$ cat config.mk
export PLATFORM = ihp-sg13g2
export DESIGN_NAME = sfp_norm_array
export DESIGN_NICKNAME = d
export VERILOG_FILES = /design/src/rtl/sfp_pkg.sv /design/src/rtl/sfp_seq_div.sv /design/src/rtl/sfp_norm_array.sv
export SDC_FILE = /design/constraint.sdc
export NUM_CORES = 1
export LEC_CHECK = 0
export ABC_CLOCK_PERIOD_IN_PS = 4250
export BUFFER_PORTS_ARGS = -buffer_cell sg13g2_buf_2
export CORE_UTILIZATION = 39
export DETAILED_ROUTE_END_ITERATION = 6
export SLEW_MARGIN = 20
export SYNTH_ARGS = -nofsm -noshare
export SYNTH_HDL_FRONTEND = slang
export SYNTH_SLANG_ARGS = --single-unit
$ cat constraint.sdc
create_clock -name clk -period 4.25 [get_ports clk]
set_input_delay 0.85 -clock clk [delete_from_list [all_inputs] [get_ports clk]]
set_output_delay 0.85 -clock clk [all_outputs]
set_load 0.02 [all_outputs]
$ cat src/rtl/sfp_pkg.sv
`default_nettype none
// +--------------------------------------------------------------------------+
// | sfp_pkg : shared constants and FSM encoding for sfp_norm_array           |
// | Revision : 1.0                                                           |
// +--------------------------------------------------------------------------+
package sfp_pkg;

  localparam int SFP_COL     = 8;
  localparam int SFP_BW_PSUM = 20;
  localparam int SFP_BW_SUM  = 24;
  localparam int SFP_FRAC    = 8;

  // Rounding adds one guard quotient bit and resolves it half-up.
`ifdef SFP_NORM_ROUND_EN
  localparam int SFP_ROUND_EN = 1;
`else
  localparam int SFP_ROUND_EN = 0;
`endif

  typedef logic [1:0] sfp_state_t;
  localparam logic [1:0] ST_IDLE = 2'd0;
  localparam logic [1:0] ST_LOAD = 2'd1;
  localparam logic [1:0] ST_DIV  = 2'd2;
  localparam logic [1:0] ST_OUT  = 2'd3;

endpackage
`default_nettype wire

$ cat src/rtl/sfp_seq_div.sv
`default_nettype none
// +--------------------------------------------------------------------------+
// | sfp_seq_div : restoring divider, one quotient bit per cycle, MSB first   |
// | Revision : 1.0                                                           |
// +--------------------------------------------------------------------------+
module sfp_seq_div
  import sfp_pkg::*;
#(
  parameter int NW   = SFP_BW_PSUM,
  parameter int DW   = SFP_BW_SUM,
  parameter int FRAC = SFP_FRAC
) (
  input  logic          clk,
  input  logic          reset,
  input  logic          start,
  input  logic [NW-1:0] num,
  input  logic [DW-1:0] den,
  output logic [FRAC:0] q,
  output logic          dz,
  output logic          done
);

  localparam int NIT = FRAC + 1 + SFP_ROUND_EN;
  localparam int RW  = DW + 1;
  localparam int CW  = $clog2(NIT + 1);

  logic [RW-1:0]  rem_q, rem_d;
  logic [DW-1:0]  den_q, den_d;
  logic [NIT-1:0] quo_q, quo_d;
  logic [CW-1:0]  cnt_q, cnt_d;
  logic           dz_q, dz_d;
  logic           done_q, done_d;
  logic           rem_ge;

  // num never exceeds den (the sum includes |stored|), so rem stays below 2*den.
  always_comb begin
    rem_d  = rem_q;
    den_d  = den_q;
    quo_d  = quo_q;
    cnt_d  = cnt_q;
    dz_d   = dz_q;
    done_d = 1'b0;
    rem_ge = (rem_q >= {1'b0, den_q}) && !dz_q;
    if (start) begin
      rem_d = RW'(num);
      den_d = den;
      quo_d = '0;
      cnt_d = CW'(NIT);
      dz_d  = (den == '0);
    end else if (cnt_q != '0) begin
      if (rem_ge) begin
        quo_d = NIT'({quo_q, 1'b1});
        rem_d = (rem_q - {1'b0, den_q}) << 1;
      end else begin
        quo_d = NIT'({quo_q, 1'b0});
        rem_d = rem_q << 1;
      end
      cnt_d  = cnt_q - 1'b1;
      done_d = (cnt_q == CW'(1));
    end
  end

  always_ff @(posedge clk) begin
    if (reset) begin
      rem_q  <= '0;
      den_q  <= '0;
      quo_q  <= '0;
      cnt_q  <= '0;
      dz_q   <= 1'b0;
      done_q <= 1'b0;
    end else begin
      rem_q  <= rem_d;
      den_q  <= den_d;
      quo_q  <= quo_d;
      cnt_q  <= cnt_d;
      dz_q   <= dz_d;
      done_q <= done_d;
    end
  end

  generate
    if (SFP_ROUND_EN != 0) begin : g_round
      // Quotient is at most 2^(FRAC+1) with bit 0 clear, so the half-up add cannot overflow.
      assign q = dz_q ? '0 : (quo_q[NIT-1:1] + (FRAC+1)'(quo_q[0]));
    end else begin : g_trunc
      assign q = dz_q ? '0 : quo_q[FRAC:0];
    end
  endgenerate

  assign dz   = dz_q;
  assign done = done_q;

endmodule
`default_nettype wire

$ cat src/rtl/sfp_norm_array.sv
`default_nettype none
// +--------------------------------------------------------------------------+
// | sfp_norm_array : per-lane |psum| accumulation and serial normalisation   |
// | Optional macro SFP_NORM_ROUND_EN : half-up rounding, one extra DIV cycle |
// | Revision : 1.0                                                           |
// +--------------------------------------------------------------------------+
module sfp_norm_array
  import sfp_pkg::*;
#(
  parameter int COL     = SFP_COL,
  parameter int BW_PSUM = SFP_BW_PSUM,
  parameter int BW_SUM  = SFP_BW_SUM,
  parameter int FRAC    = SFP_FRAC,
  localparam int LW     = (COL > 1) ? $clog2(COL) : 1
) (
  input  logic                   clk,
  input  logic                   reset,
  input  logic                   acc_valid,
  output logic                   acc_ready,
  input  logic [COL*BW_PSUM-1:0] acc_data,
  input  logic                   norm_start,
  input  logic                   clr,
  output logic                   busy,
  output logic                   out_valid,
  input  logic                   out_ready,
  output logic [BW_PSUM-1:0]     out_data,
  output logic [LW-1:0]          out_lane,
  output logic                   out_dz
);

  sfp_state_t                state_q, state_d;
  logic [LW-1:0]             lane_q, lane_d;
  logic                      out_valid_q, out_valid_d;
  logic [BW_PSUM-1:0]        out_data_q, out_data_d;
  logic [LW-1:0]             out_lane_q, out_lane_d;
  logic                      out_dz_q, out_dz_d;
  logic [BW_SUM-1:0]         sum_q [COL];
  logic [BW_SUM-1:0]         sum_d [COL];
  logic signed [BW_PSUM-1:0] stored_q [COL];
  logic signed [BW_PSUM-1:0] stored_d [COL];

  logic                      div_start, div_dz, div_done;
  logic [BW_PSUM-1:0]        div_num;
  logic [BW_SUM-1:0]         div_den;
  logic [FRAC:0]             div_q;
  logic [BW_PSUM-1:0]        q_ext;
  logic [BW_SUM:0]           acc_sum;

  // Two's-complement negate of the most negative value yields 2^(BW_PSUM-1) when read unsigned.
  function automatic logic [BW_PSUM-1:0] mag(input logic signed [BW_PSUM-1:0] x);
    return x[BW_PSUM-1] ? $unsigned(-x) : $unsigned(x);
  endfunction

  assign div_start = (state_q == ST_LOAD);
  assign div_num   = mag(stored_q[lane_q]);
  assign div_den   = sum_q[lane_q];
  assign q_ext     = {{(BW_PSUM-FRAC-1){1'b0}}, div_q};

  sfp_seq_div #(
    .NW   (BW_PSUM),
    .DW   (BW_SUM),
    .FRAC (FRAC)
  ) u_div (
    .clk   (clk),
    .reset (reset),
    .start (div_start),
    .num   (div_num),
    .den   (div_den),
    .q     (div_q),
    .dz    (div_dz),
    .done  (div_done)
  );

  always_comb begin
    state_d     = state_q;
    lane_d      = lane_q;
    out_valid_d = out_valid_q;
    out_data_d  = out_data_q;
    out_lane_d  = out_lane_q;
    out_dz_d    = out_dz_q;
    acc_sum     = '0;
    for (int i = 0; i < COL; i++) begin
      sum_d[i]    = sum_q[i];
      stored_d[i] = stored_q[i];
    end
    case (state_q)
      ST_IDLE: begin
        // clr beats a simultaneous beat; norm_start sees this cycle's beat.
        if (clr) begin
          for (int i = 0; i < COL; i++) begin
            sum_d[i]    = '0;
            stored_d[i] = '0;
          end
        end else if (acc_valid) begin
          for (int i = 0; i < COL; i++) begin
            acc_sum     = {1'b0, sum_q[i]}
                        + {{(BW_SUM+1-BW_PSUM){1'b0}}, mag(acc_data[i*BW_PSUM +: BW_PSUM])};
            sum_d[i]    = acc_sum[BW_SUM] ? '1 : acc_sum[BW_SUM-1:0];
            stored_d[i] = acc_data[i*BW_PSUM +: BW_PSUM];
          end
        end
        if (norm_start) begin
          state_d = ST_LOAD;
          lane_d  = '0;
        end
      end
      ST_LOAD: state_d = ST_DIV;
      ST_DIV: begin
        if (div_done) begin
          state_d     = ST_OUT;
          out_valid_d = 1'b1;
          out_data_d  = stored_q[lane_q][BW_PSUM-1] ? -q_ext : q_ext;
          out_lane_d  = lane_q;
          out_dz_d    = div_dz;
        end
      end
      ST_OUT: begin
        if (out_valid_q && out_ready) begin
          out_valid_d = 1'b0;
          if (lane_q == LW'(COL-1)) begin
            state_d = ST_IDLE;
            for (int i = 0; i < COL; i++) begin
              sum_d[i]    = '0;
              stored_d[i] = '0;
            end
          end else begin
            lane_d  = lane_q + 1'b1;
            state_d = ST_LOAD;
          end
        end
      end
      default: state_d = ST_IDLE;
    endcase
  end

  always_ff @(posedge clk) begin
    if (reset) begin
      state_q     <= ST_IDLE;
      lane_q      <= '0;
      out_valid_q <= 1'b0;
      out_data_q  <= '0;
      out_lane_q  <= '0;
      out_dz_q    <= 1'b0;
      for (int i = 0; i < COL; i++) begin
        sum_q[i]    <= '0;
        stored_q[i] <= '0;
      end
    end else begin
      state_q     <= state_d;
      lane_q      <= lane_d;
      out_valid_q <= out_valid_d;
      out_data_q  <= out_data_d;
      out_lane_q  <= out_lane_d;
      out_dz_q    <= out_dz_d;
      for (int i = 0; i < COL; i++) begin
        sum_q[i]    <= sum_d[i];
        stored_q[i] <= stored_d[i];
      end
    end
  end

  assign acc_ready = (state_q == ST_IDLE) && !reset;
  assign busy      = (state_q != ST_IDLE);
  assign out_valid = out_valid_q;
  assign out_data  = out_data_q;
  assign out_lane  = out_lane_q;
  assign out_dz    = out_dz_q;

endmodule
`default_nettype wire

==> run_results.csv, run 1 <==
group,metric,value,unit
layout,nNetsFinal,5564,
die,pin_count,193,
synth,synth_top_area_cell,"dfrbpq_1",
layout,fin_cells,5398,
job,cap_viol_max_count,0,
global_routing,grt_start_max_net_pins,9,
placed_design,numPortBuffers,192,
global_routing,grt_use_total,9.94,%
synth,ys_warn_count,1,
cts,clock_path_buffers,3,
layout,stdcell_area,71800,um2
pwr,seqPwrFrac,48.9,%
synth,netlist_instances,4979,
cts,cts_tree,"done",
synth,synthTopCellsByArea,"dfrbpq_1, o21ai_1, buf_1",
worst_setup_path,worstPathMaxFanout,8,
placed_design,place_inst,5332,
pwr,vdd_ir_drop_max,5.04,mV
synth,synth_commonest_cells,"buf_1, o21ai_1, dfrbpq_1, nand2_1, nor2_1",
sta,rsz0062_at_grt,"no",
sta,finalWorstPathRequiredPeriod,3.99,ns
die,die-area,201000,um2
detailed_routing,drt_iter0_drc,2411,
sta,finalHoldViolCount,0,
sta,tns,0,ns
synth,synth_cell_types,42,
die,initial_core_util,39.5,%
sta,tightest_slew,0.816,ns
detailed_routing,drc,0,
die,die_x,448,um
global_routing,overflow,0,
outcome,status,"finished clean",
synth,avgSynthCellArea,13.4,um2
sta,slew_headroom,67.5,%
layout,drive_gt1_share,6.22,%
pwr,p_sw_share,27.4,%
synth,yosysTopAreaCellShare,32.3,%
sta,finalCritPeriodShare,93.9,%
placed_design,gp_congestion,0.502,
layout,diodes,0,
worst_setup_path,cpMaxStageDelayCell,"a221oi_1",
synth,synth_area,66600,um2
placed_design,dpl.hpwl,130000,um
cts,ctsRootBufferMaster,"buf_16",
sta,drv_fanout,0,
layout,synthToLayoutAreaGrowth,7.91,%
sta,fmax,251,MHz
global_routing,antenna_found_initial,3,
pwr,clockPowerShare,26.2,%
sta,setup_viol,0,
pwr,combPwrFrac,24.9,%
worst_setup_path,crit_path_start_kind,"primary input",
worst_setup_path,max_stage_delay,0.33,ns
detailed_routing,via_per_inst,6.40,
detailed_routing,vias,34600,
cts,h-tree-depth,3,
pwr,netSwitchingPower,3.67,mW
die,n_tap_cell,0,
worst_setup_path,path_cells,"buf_2 > or4_1 > nor3_2 > a21oi_1 > xnor2_1 > a22oi_1 > o21ai_1 > o21ai_1 > nand3_1 > and4_1 > a221oi_1 > a221oi_1 > a221oi_1 > nand2b_2 > nand3_1 > and3_1 > nand3_1 > buf_1 > o21ai_1",
detailed_routing,wl,159000,um
global_routing,grt_pass1_wl,237000,um
pwr,intPower,9.73,mW
worst_setup_path,required,4.42,ns
synth,ys.flop_type,"dfrbpq_1",
worst_setup_path,crit_type,"primary input to flip-flop",
detailed_routing,ant_nets,0,
cts,clk_latency,0.31,ns
cts,numCtsBuffers,64,
cts,clkTransAtPathRegs,0.03,ns
sta,skew,0.0143,ns
layout,final_util,42.6,%
detailed_routing,dr.pass1.iters,5,
detailed_routing,wl_per_cell,29.4,um
worst_setup_path,end_kind,"flip-flop",
die,rows,108,
synth,synth.most_common_cell,"buf_1",
worst_setup_path,worst_ep_arrival_time,4.16,ns
cts,cts_sinks,439,
global_routing,grt_pass1_vias,33000,
pwr,power_density,187,nW/um2
placed_design,placement.cell_area,68800,um2
synth,ys_ff_latch,439,
pwr,cellLeakagePower,6340,nW
synth,ys_seq_area_share,32.3,%
sta,slew_viol_final,0,
die,die_h,448,um
hold_path,hp-class,"flip-flop to flip-flop",
die,core_area,169000,um2
## metal layers
metal   GRT usage [%]  wire, um  vias to the layer above
Metal2           23.3     77700                    15900
Metal4          0.384      7510                       17
Metal5              0       105                        -
Metal1              -         -                    17600
Metal3           16.6     73500                      993
## placed cells by master, fill, tap and decap left out, types with 11 or more instances in the layout
master | netlist | routed
tiehi | 1 | 439
nor4_2 | 11 | 12
nand2_2 | 13 | 13
dfrbpq_1 | 439 | 439
nor2b_1 | 86 | 86
or4_1 | 21 | 21
a21oi_1 | 351 | 351
mux4_1 | 88 | 88
a21o_1 | 96 | 96
xnor2_1 | 233 | 233
nand2_1 | 419 | 419
a22oi_1 | 286 | 286
or2_1 | 52 | 52
nor4_1 | 33 | 32
nand2b_1 | 110 | 110
buf_16 | 1 | 65
xor2_1 | 111 | 111
buf_2 | 66 | 216
or3_1 | 22 | 22
nor2_1 | 391 | 391
and4_1 | 11 | 11
nand3b_1 | 28 | 28
inv_1 | 374 | 375
nand3_1 | 154 | 154
nor3_1 | 147 | 147
and3_1 | 22 | 22
o21ai_1 | 510 | 510
a221oi_1 | 80 | 80
and2_1 | 52 | 52
mux2_1 | 63 | 63
buf_1 | 563 | 389
nand4_1 | 55 | 55
## worst max-delay path: cells and delay by family
| family | cells | cell delay, ns |
|---|---|---|
| compound gates | 8 | 1.49 |
| simple gates | 8 | 1.38 |
| buf+inv | 2 | 0.31 |
| xor+xnor | 1 | 0.12 |
## cell type report
type                       count  area, um2
multi-input combinational   3460      37100
fill                       10500      96700
timing repair buffer         617       5030
clock inverter                 1       5.44
sequential                   439      21500
clock buffer                  65       2950
tie                          439       3190
inverter                     377       2060
## kinds of logic after synthesis
logic type	synth area share [%]
AND/OR/NAND/NOR	21.4
AO/OA/AOI/OAI	20.0
buffers and inverters	12.0
flip-flops	32.3
XOR/XNOR	7.50
multiplexers	6.76
other	0.0109
## final timing paths
path	cells after the start	slack, ns	end	from
worst max register to register	19	0.81	u_div.rem_q[4]$_SDFFE_PP0P_	u_div.den_q[2]$_SDFFE_PP0P_
worst max-delay path	19	0.26	sum_q[7][0]$_SDFFE_PP0P_	acc_data[141]
worst min-delay path	1	0.28	u_div.done$_SDFF_PP0_	u_div.cnt_q[2]$_SDFFE_PP0P_
worst min register to register	1	0.28	u_div.done$_SDFF_PP0_	u_div.cnt_q[2]$_SDFFE_PP0P_
## sequential cells by signal, indices dropped and copies added, names as in the netlist, named ones only
register and flops:
u_div.quo_q 9, u_div.dz 1, out_dz 1, u_div.rem_q 25, stored_q 160, out_lane 3
out_valid 1, u_div.den_q 24, out_data 10, state_q 2, lane_q 3, u_div.cnt_q 4
u_div.done 1, sum_q 192
## repair_timing
item / CTS / global route
endpoints found under the hold margin: 0 / 0
setup buffers: 0 / 0
hold buffers: 0 / 0
gates resized for setup: 0 / 1
endpoints found under the setup margin: 0 / 15
## power groups by stage
stage	registers, mW	logic [mW]	clock network (mW)
after CTS	6.55	3.28	3.54
final	6.56	3.33	3.51
after global placement	6.59	3.20	0
after floorplan	6.31	2.82	0
after global routing	6.60	3.70	3.68
after detailed placement	6.60	3.26	0
## per-stage QoR
stage          power [mW]  hold WS, ns  setup WS (ns)
4_1_cts              13.4        0.277          0.176
6_report             13.4        0.283          0.259
3_3_place_gp         9.79        0.264         -0.133
5_1_grt              14.0        0.296         0.0201
2_1_floorplan        9.13        0.251          0.590
3_5_place_dp         9.86        0.270         -0.185
Power figures use the tool's default switching activity.
==> run 2: changes to the inputs <==
--- a/config.mk
+++ b/config.mk
@@ -9,6 +9,7 @@
 export BUFFER_PORTS_ARGS = -buffer_cell sg13g2_buf_2
 export CORE_UTILIZATION = 39
 export DETAILED_ROUTE_END_ITERATION = 6
+export MAX_ROUTING_LAYER = Metal4
 export SLEW_MARGIN = 20
 export SYNTH_ARGS = -nofsm -noshare
 export SYNTH_HDL_FRONTEND = slang
==> run 2 against run 1 <==
Utilization is essentially flat. First-iteration DRC count shrank 3.9%. Clock skew grew 0.0037 ns. Worst setup slack gained 0.0045 ns. Combinational power is essentially flat. Via count grew 0.28%. Largest power group unchanged. Sequential power is essentially flat. Die area is the same. Critical endpoint unchanged. Maximum frequency grew 0.11%.
==> run_results.csv, run 2 (same netlist as run 1, synthesis figures left out) <==
group,metric,value,unit
outcome,status,"finished clean",
cts,cts_sinks,439,
global_routing,grt_pass1_wl,237000,um
cts,holdBufCountCts,0,
cts,clk_latency,0.31,ns
sta,drv_fanout,0,
die,rows,108,
sta,hold_slack,0.283,ns
layout,top_register,"sum_q",
sta,slew_viol_final,0,
detailed_routing,dr_wl_metal3,73500,um
detailed_routing,wl,159000,um
cts,clkTransAtPathRegs,0.03,ns
detailed_routing,drc,0,
sta,skew,0.0180,ns
layout,final_util,42.6,%
detailed_routing,drt_iter0_drc,2317,
placed_design,dpl.hpwl,130000,um
worst_setup_path,crit_type,"primary input to flip-flop",
worst_setup_path,end_kind,"flip-flop",
global_routing,antenna_found_initial,1,
placed_design,gp_congestion,0.623,
sta,fmax,251,MHz
layout,nNetsFinal,5564,
sta,finalHoldViolCount,0,
detailed_routing,ant_nets,0,
worst_setup_path,critPathTopFamily,"compound AO/OA/AOI/OAI gates",
global_routing,overflow,0,
worst_setup_path,cpMaxStageDelayCell,"a221oi_1",
die,die_h,448,um
die,die_x,448,um
worst_setup_path,path_buf_inv,2,
detailed_routing,vias,34700,
sta,tns,0,ns
cts,cts_tree,"done",
layout,synthToLayoutAreaGrowth,7.91,%
die,die-area,201000,um2
worst_setup_path,worstPathMaxFanout,7,
worst_setup_path,max_stage_delay,0.33,ns
sta,rsz0062_at_grt,"no",
global_routing,grt_pass1_vias,33200,
die,core_area,169000,um2
sta,setup_viol,0,
cts,post-cts-setup-buffers,0,
detailed_routing,dr.pass1.iters,5,
pwr,power.total,13.4,mW
detailed_routing,via_per_inst,6.42,
detailed_routing,metal2Wirelength,78000,um
layout,mostFrequentLayoutCells,"o21ai_1, dfrbpq_1, tiehi",
global_routing,grt_start_max_net_pins,9,
worst_setup_path,worst_ep_arrival_time,4.16,ns
cts,ctsRootBufferMaster,"buf_16",
sta,slew_headroom,75.1,%
die,initial_core_util,39.5,%
die,n_tap_cell,0,
sta,finalCritPeriodShare,93.8,%
worst_setup_path,required,4.42,ns
sta,tightest_slew,0.625,ns
job,cap_viol_max_count,0,
layout,mostFrequentLayoutCell,"o21ai_1",
pwr,cellLeakagePower,6340,nW
worst_setup_path,crit_path_start_kind,"primary input",
cts,numCtsBuffers,64,
detailed_routing,topRoutingLayerUsed,"Metal4",
cts,h-tree-depth,3,
cts,cts_resized,0,
detailed_routing,metal4_length,7410,um
layout,drive_gt1_share,6.22,%
die,pin_count,193,
pwr,power_density,187,nW/um2
sta,finalWorstPathRequiredPeriod,3.99,ns
detailed_routing,wl_per_cell,29.4,um
layout,top_regs,"sum_q x192, stored_q x160, u_div.rem_q x25",
hold_path,hp-class,"flip-flop to flip-flop",
global_routing,grt_use_total,13.7,%
cts,clock_path_buffers,3,
layout,largest_reg_flops,192,
worst_setup_path,path_cells,"buf_2 > or4_1 > nor3_2 > a21oi_1 > xnor2_1 > a22oi_1 > o21ai_1 > o21ai_1 > nand3_1 > and4_1 > a221oi_1 > a221oi_1 > a221oi_1 > nand2b_2 > nand3_1 > and3_1 > nand3_1 > buf_1 > o21ai_1",
pwr,vdd_ir_drop_max,4.99,mV
placed_design,numPortBuffers,192,
## run 2: changes by cell type in the layout (fill, tap and decap cells not counted), sizes merged
cell / change
antennanp: +1
## run 2: cell type report
class	instances	area, um2
diodes	1	5.44
multi-input cells	3460	37100
inverters	377	2060
clock buffers	65	2950
fillers	10500	96700
repair buffers	617	5030
flip-flops and latches	439	21500
tie cells	439	3190
clock inverters	1	5.44
## run 2: final timing paths
path | slack, ns | start | depth (start not counted) | to
hold reg to reg | 0.28 | u_div.cnt_q[2]$_SDFFE_PP0P_ | 1 | u_div.done$_SDFF_PP0_
setup / recovery | 0.26 | acc_data[140] | 19 | sum_q[7][0]$_SDFFE_PP0P_
hold / removal | 0.28 | u_div.cnt_q[2]$_SDFFE_PP0P_ | 1 | u_div.done$_SDFF_PP0_
setup reg to reg | 0.83 | u_div.den_q[2]$_SDFFE_PP0P_ | 19 | u_div.rem_q[4]$_SDFFE_PP0P_
## run 2: through the flow
step	instances	cell area [um2]	setup WS [ns]
6_report	5399	71800	0.264
5_1_grt	5399	71800	0.0202
4_1_cts	5398	71800	0.176
3_5_place_dp	5332	68800	-0.185
3_3_place_gp	5332	68800	-0.133
2_1_floorplan	5417	69700	0.590
## run 2: routing by layer
layer	vias up	GRT usage [%]
Metal5	-	-
Metal4	0	0.508
Metal3	1007	16.6
Metal2	16000	23.3
Metal1	17700	-
## run 2: report_power, final
group          switching (mW)  total (mW)  internal, mW
clock network            1.29        3.51          2.22
registers               0.359        6.56          6.20
logic                    2.02        3.32          1.30
total                    3.66        13.4          9.72
==> run 3: changes to the inputs <==
--- a/config.mk
+++ b/config.mk
@@ -7,9 +7,10 @@
 export LEC_CHECK = 0
 export ABC_CLOCK_PERIOD_IN_PS = 4250
 export BUFFER_PORTS_ARGS = -buffer_cell sg13g2_buf_2
-export CORE_UTILIZATION = 39
+export CORE_UTILIZATION = 35
 export DETAILED_ROUTE_END_ITERATION = 6
 export MAX_ROUTING_LAYER = Metal4
+export REMOVE_ABC_BUFFERS = 1
 export SLEW_MARGIN = 20
 export SYNTH_ARGS = -nofsm -noshare
 export SYNTH_HDL_FRONTEND = slang
==> run 3 against run 2 <==
Sequential power barely moved. Maximum frequency rose by 2.8%. Critical path depth did not move. Critical endpoint is now sum_q[2][0]$_SDFFE_PP0P_. Die area rose by 11%. Clock power barely moved.
==> run_results.csv, run 3 (same netlist as run 1, synthesis figures left out) <==
group,metric,value,unit
die,die_h,471,um
cts,numCtsBuffers,64,
pwr,power_density,187,nW/um2
layout,mostFrequentLayoutCells,"o21ai_1, dfrbpq_1, tiehi",
sta,slew_viol_final,0,
detailed_routing,dr.pass1.iters,5,
cts,clkTransAtPathRegs,0.02,ns
cts,cts_sinks,439,
worst_setup_path,max_stage_delay,0.37,ns
detailed_routing,wl,158000,um
sta,slew_headroom,72.4,%
detailed_routing,dr_wl_metal3,69700,um
layout,synthToLayoutAreaGrowth,7.94,%
sta,setup_viol,0,
cts,ctsRootBufferMaster,"buf_16",
die,die_x,471,um
layout,nNetsFinal,5560,
placed_design,dpl.hpwl,129000,um
cts,h-tree-depth,3,
sta,finalCritPeriodShare,91.2,%
global_routing,grt_pass1_wl,237000,um
sta,tns,0,ns
layout,mostFrequentLayoutCell,"o21ai_1",
layout,top_regs,"sum_q x192, stored_q x160, u_div.rem_q x25",
die,die-area,222000,um2
job,cap_viol_max_count,0,
sta,setup_ws,0.372,ns
global_routing,grt_pass1_vias,33900,
detailed_routing,via_per_inst,6.41,
cts,holdBufCountCts,0,
detailed_routing,drt_iter0_drc,2000,
sta,finalWorstPathRequiredPeriod,3.88,ns
outcome,status,"finished clean",
sta,tightest_slew,0.691,ns
sta,drv_fanout,0,
hold_path,hp-class,"flip-flop to flip-flop",
detailed_routing,wl_per_cell,29.3,um
sta,skew,0.0129,ns
cts,post-cts-setup-buffers,0,
global_routing,overflow,0,
die,pin_count,193,
placed_design,post-place-ws,0.117,ns
layout,drive_gt1_share,6.27,%
worst_setup_path,required,4.41,ns
detailed_routing,vias,34600,
die,core_area,188000,um2
cts,clock_path_buffers,3,
detailed_routing,ant_nets,0,
layout,fin_cells,5395,
placed_design,numPortBuffers,192,
worst_setup_path,end_kind,"flip-flop",
detailed_routing,metal4_length,7900,um
worst_setup_path,crit_type,"primary input to flip-flop",
sta,finalHoldViolCount,0,
sta,rsz0062_at_grt,"no",
layout,final_util,38.3,%
die,rows,114,
layout,largest_reg_flops,192,
worst_setup_path,worst_ep_arrival_time,4.04,ns
worst_setup_path,path_cells,"buf_2 > or4_1 > or4_1 > nor4_2 > nand3_1 > o21ai_1 > xnor2_1 > nand2_2 > and3_1 > o21ai_1 > a21oi_1 > o21ai_1 > o21ai_1 > a21o_1 > a221oi_1 > and4_1 > buf_8 > a21oi_1 > o21ai_1",
cts,cts_resized,0,
pwr,vdd_ir_drop_max,10.6,mV
cts,clk_latency,0.30,ns
layout,top_register,"sum_q",
detailed_routing,drc,0,
worst_setup_path,cpMaxStageDelayCell,"and4_1",
pwr,cellLeakagePower,7530,nW
global_routing,grt_start_max_net_pins,9,
worst_setup_path,crit_path_start_kind,"primary input",
placed_design,gp_congestion,0.622,
global_routing,grt_use_total,12.3,%
cts,cts_tree,"done",
die,initial_core_util,35.5,%
detailed_routing,metal2Wirelength,80300,um
placed_design,place_inst,5328,
die,n_tap_cell,0,
worst_setup_path,worstPathMaxFanout,8,
sta,fmax,258,MHz
global_routing,antenna_found_initial,1,
worst_setup_path,cp_common_cell,"o21ai_1",
[run 3: cell count changes in the layout (fill, tap and decap cells not counted), sizes merged]
cell,before,now
buf,682,678
[run 3: final cells by class]
type	count	area, um2
Antenna cell	1	5.44
Tie cell	439	3190
Fill cell	12100	116000
Timing Repair Buffer	613	5060
Inverter	377	2060
Multi-Input combinational cell	3460	37100
Clock inverter	1	5.44
Clock buffer	65	2950
Sequential cell	439	21500
[run 3: metrics by stage]
| step | cell area, um2 | hold WS [ns] | power [mW] |
|---|---|---|---|
| 2_1_floorplan | 63800 | 0.251 | 8.91 |
| 3_3_place_gp | 68900 | 0.269 | 9.77 |
| 5_1_grt | 71800 | 0.299 | 14.0 |
| 4_1_cts | 71800 | 0.282 | 13.4 |
| 6_report | 71800 | 0.278 | 13.4 |
| 3_5_place_dp | 68900 | 0.274 | 9.85 |
[run 3: final timing paths]
path,depth (start not counted),start,end,slack (ns)
worst max-delay path,19,acc_data[41],sum_q[2][0]$_SDFFE_PP0P_,0.37
worst min-delay path,1,u_div.cnt_q[2]$_SDFFE_PP0P_,u_div.done$_SDFF_PP0_,0.28
worst max register to register,18,u_div.den_q[2]$_SDFFE_PP0P_,u_div.rem_q[8]$_SDFFE_PP0P_,0.89
worst min register to register,1,u_div.cnt_q[2]$_SDFFE_PP0P_,u_div.done$_SDFF_PP0_,0.28
[run 3: report_power, final]
part           internal, mW  switching, mW
clock network          2.22           1.30
logic                  1.31           2.01
registers              6.20          0.350
total                  9.73           3.66
[run 3: critical path, delay by kind of cell]
family | cells | cell delay, ns
and+or+nand+nor | 7 | 1.71
AOI/OAI and AO/OA | 9 | 1.02
buffers and inverters | 2 | 0.26
xor gates and xnor gates | 1 | 0.20
[run 3: per-layer routing]
metal	vias up	track usage (%)	part of all wire, %
Metal1	17600	-	-
Metal3	1033	14.3	44
Metal4	0	0.379	5.0
Metal5	-	-	0
Metal2	15900	21.9	51
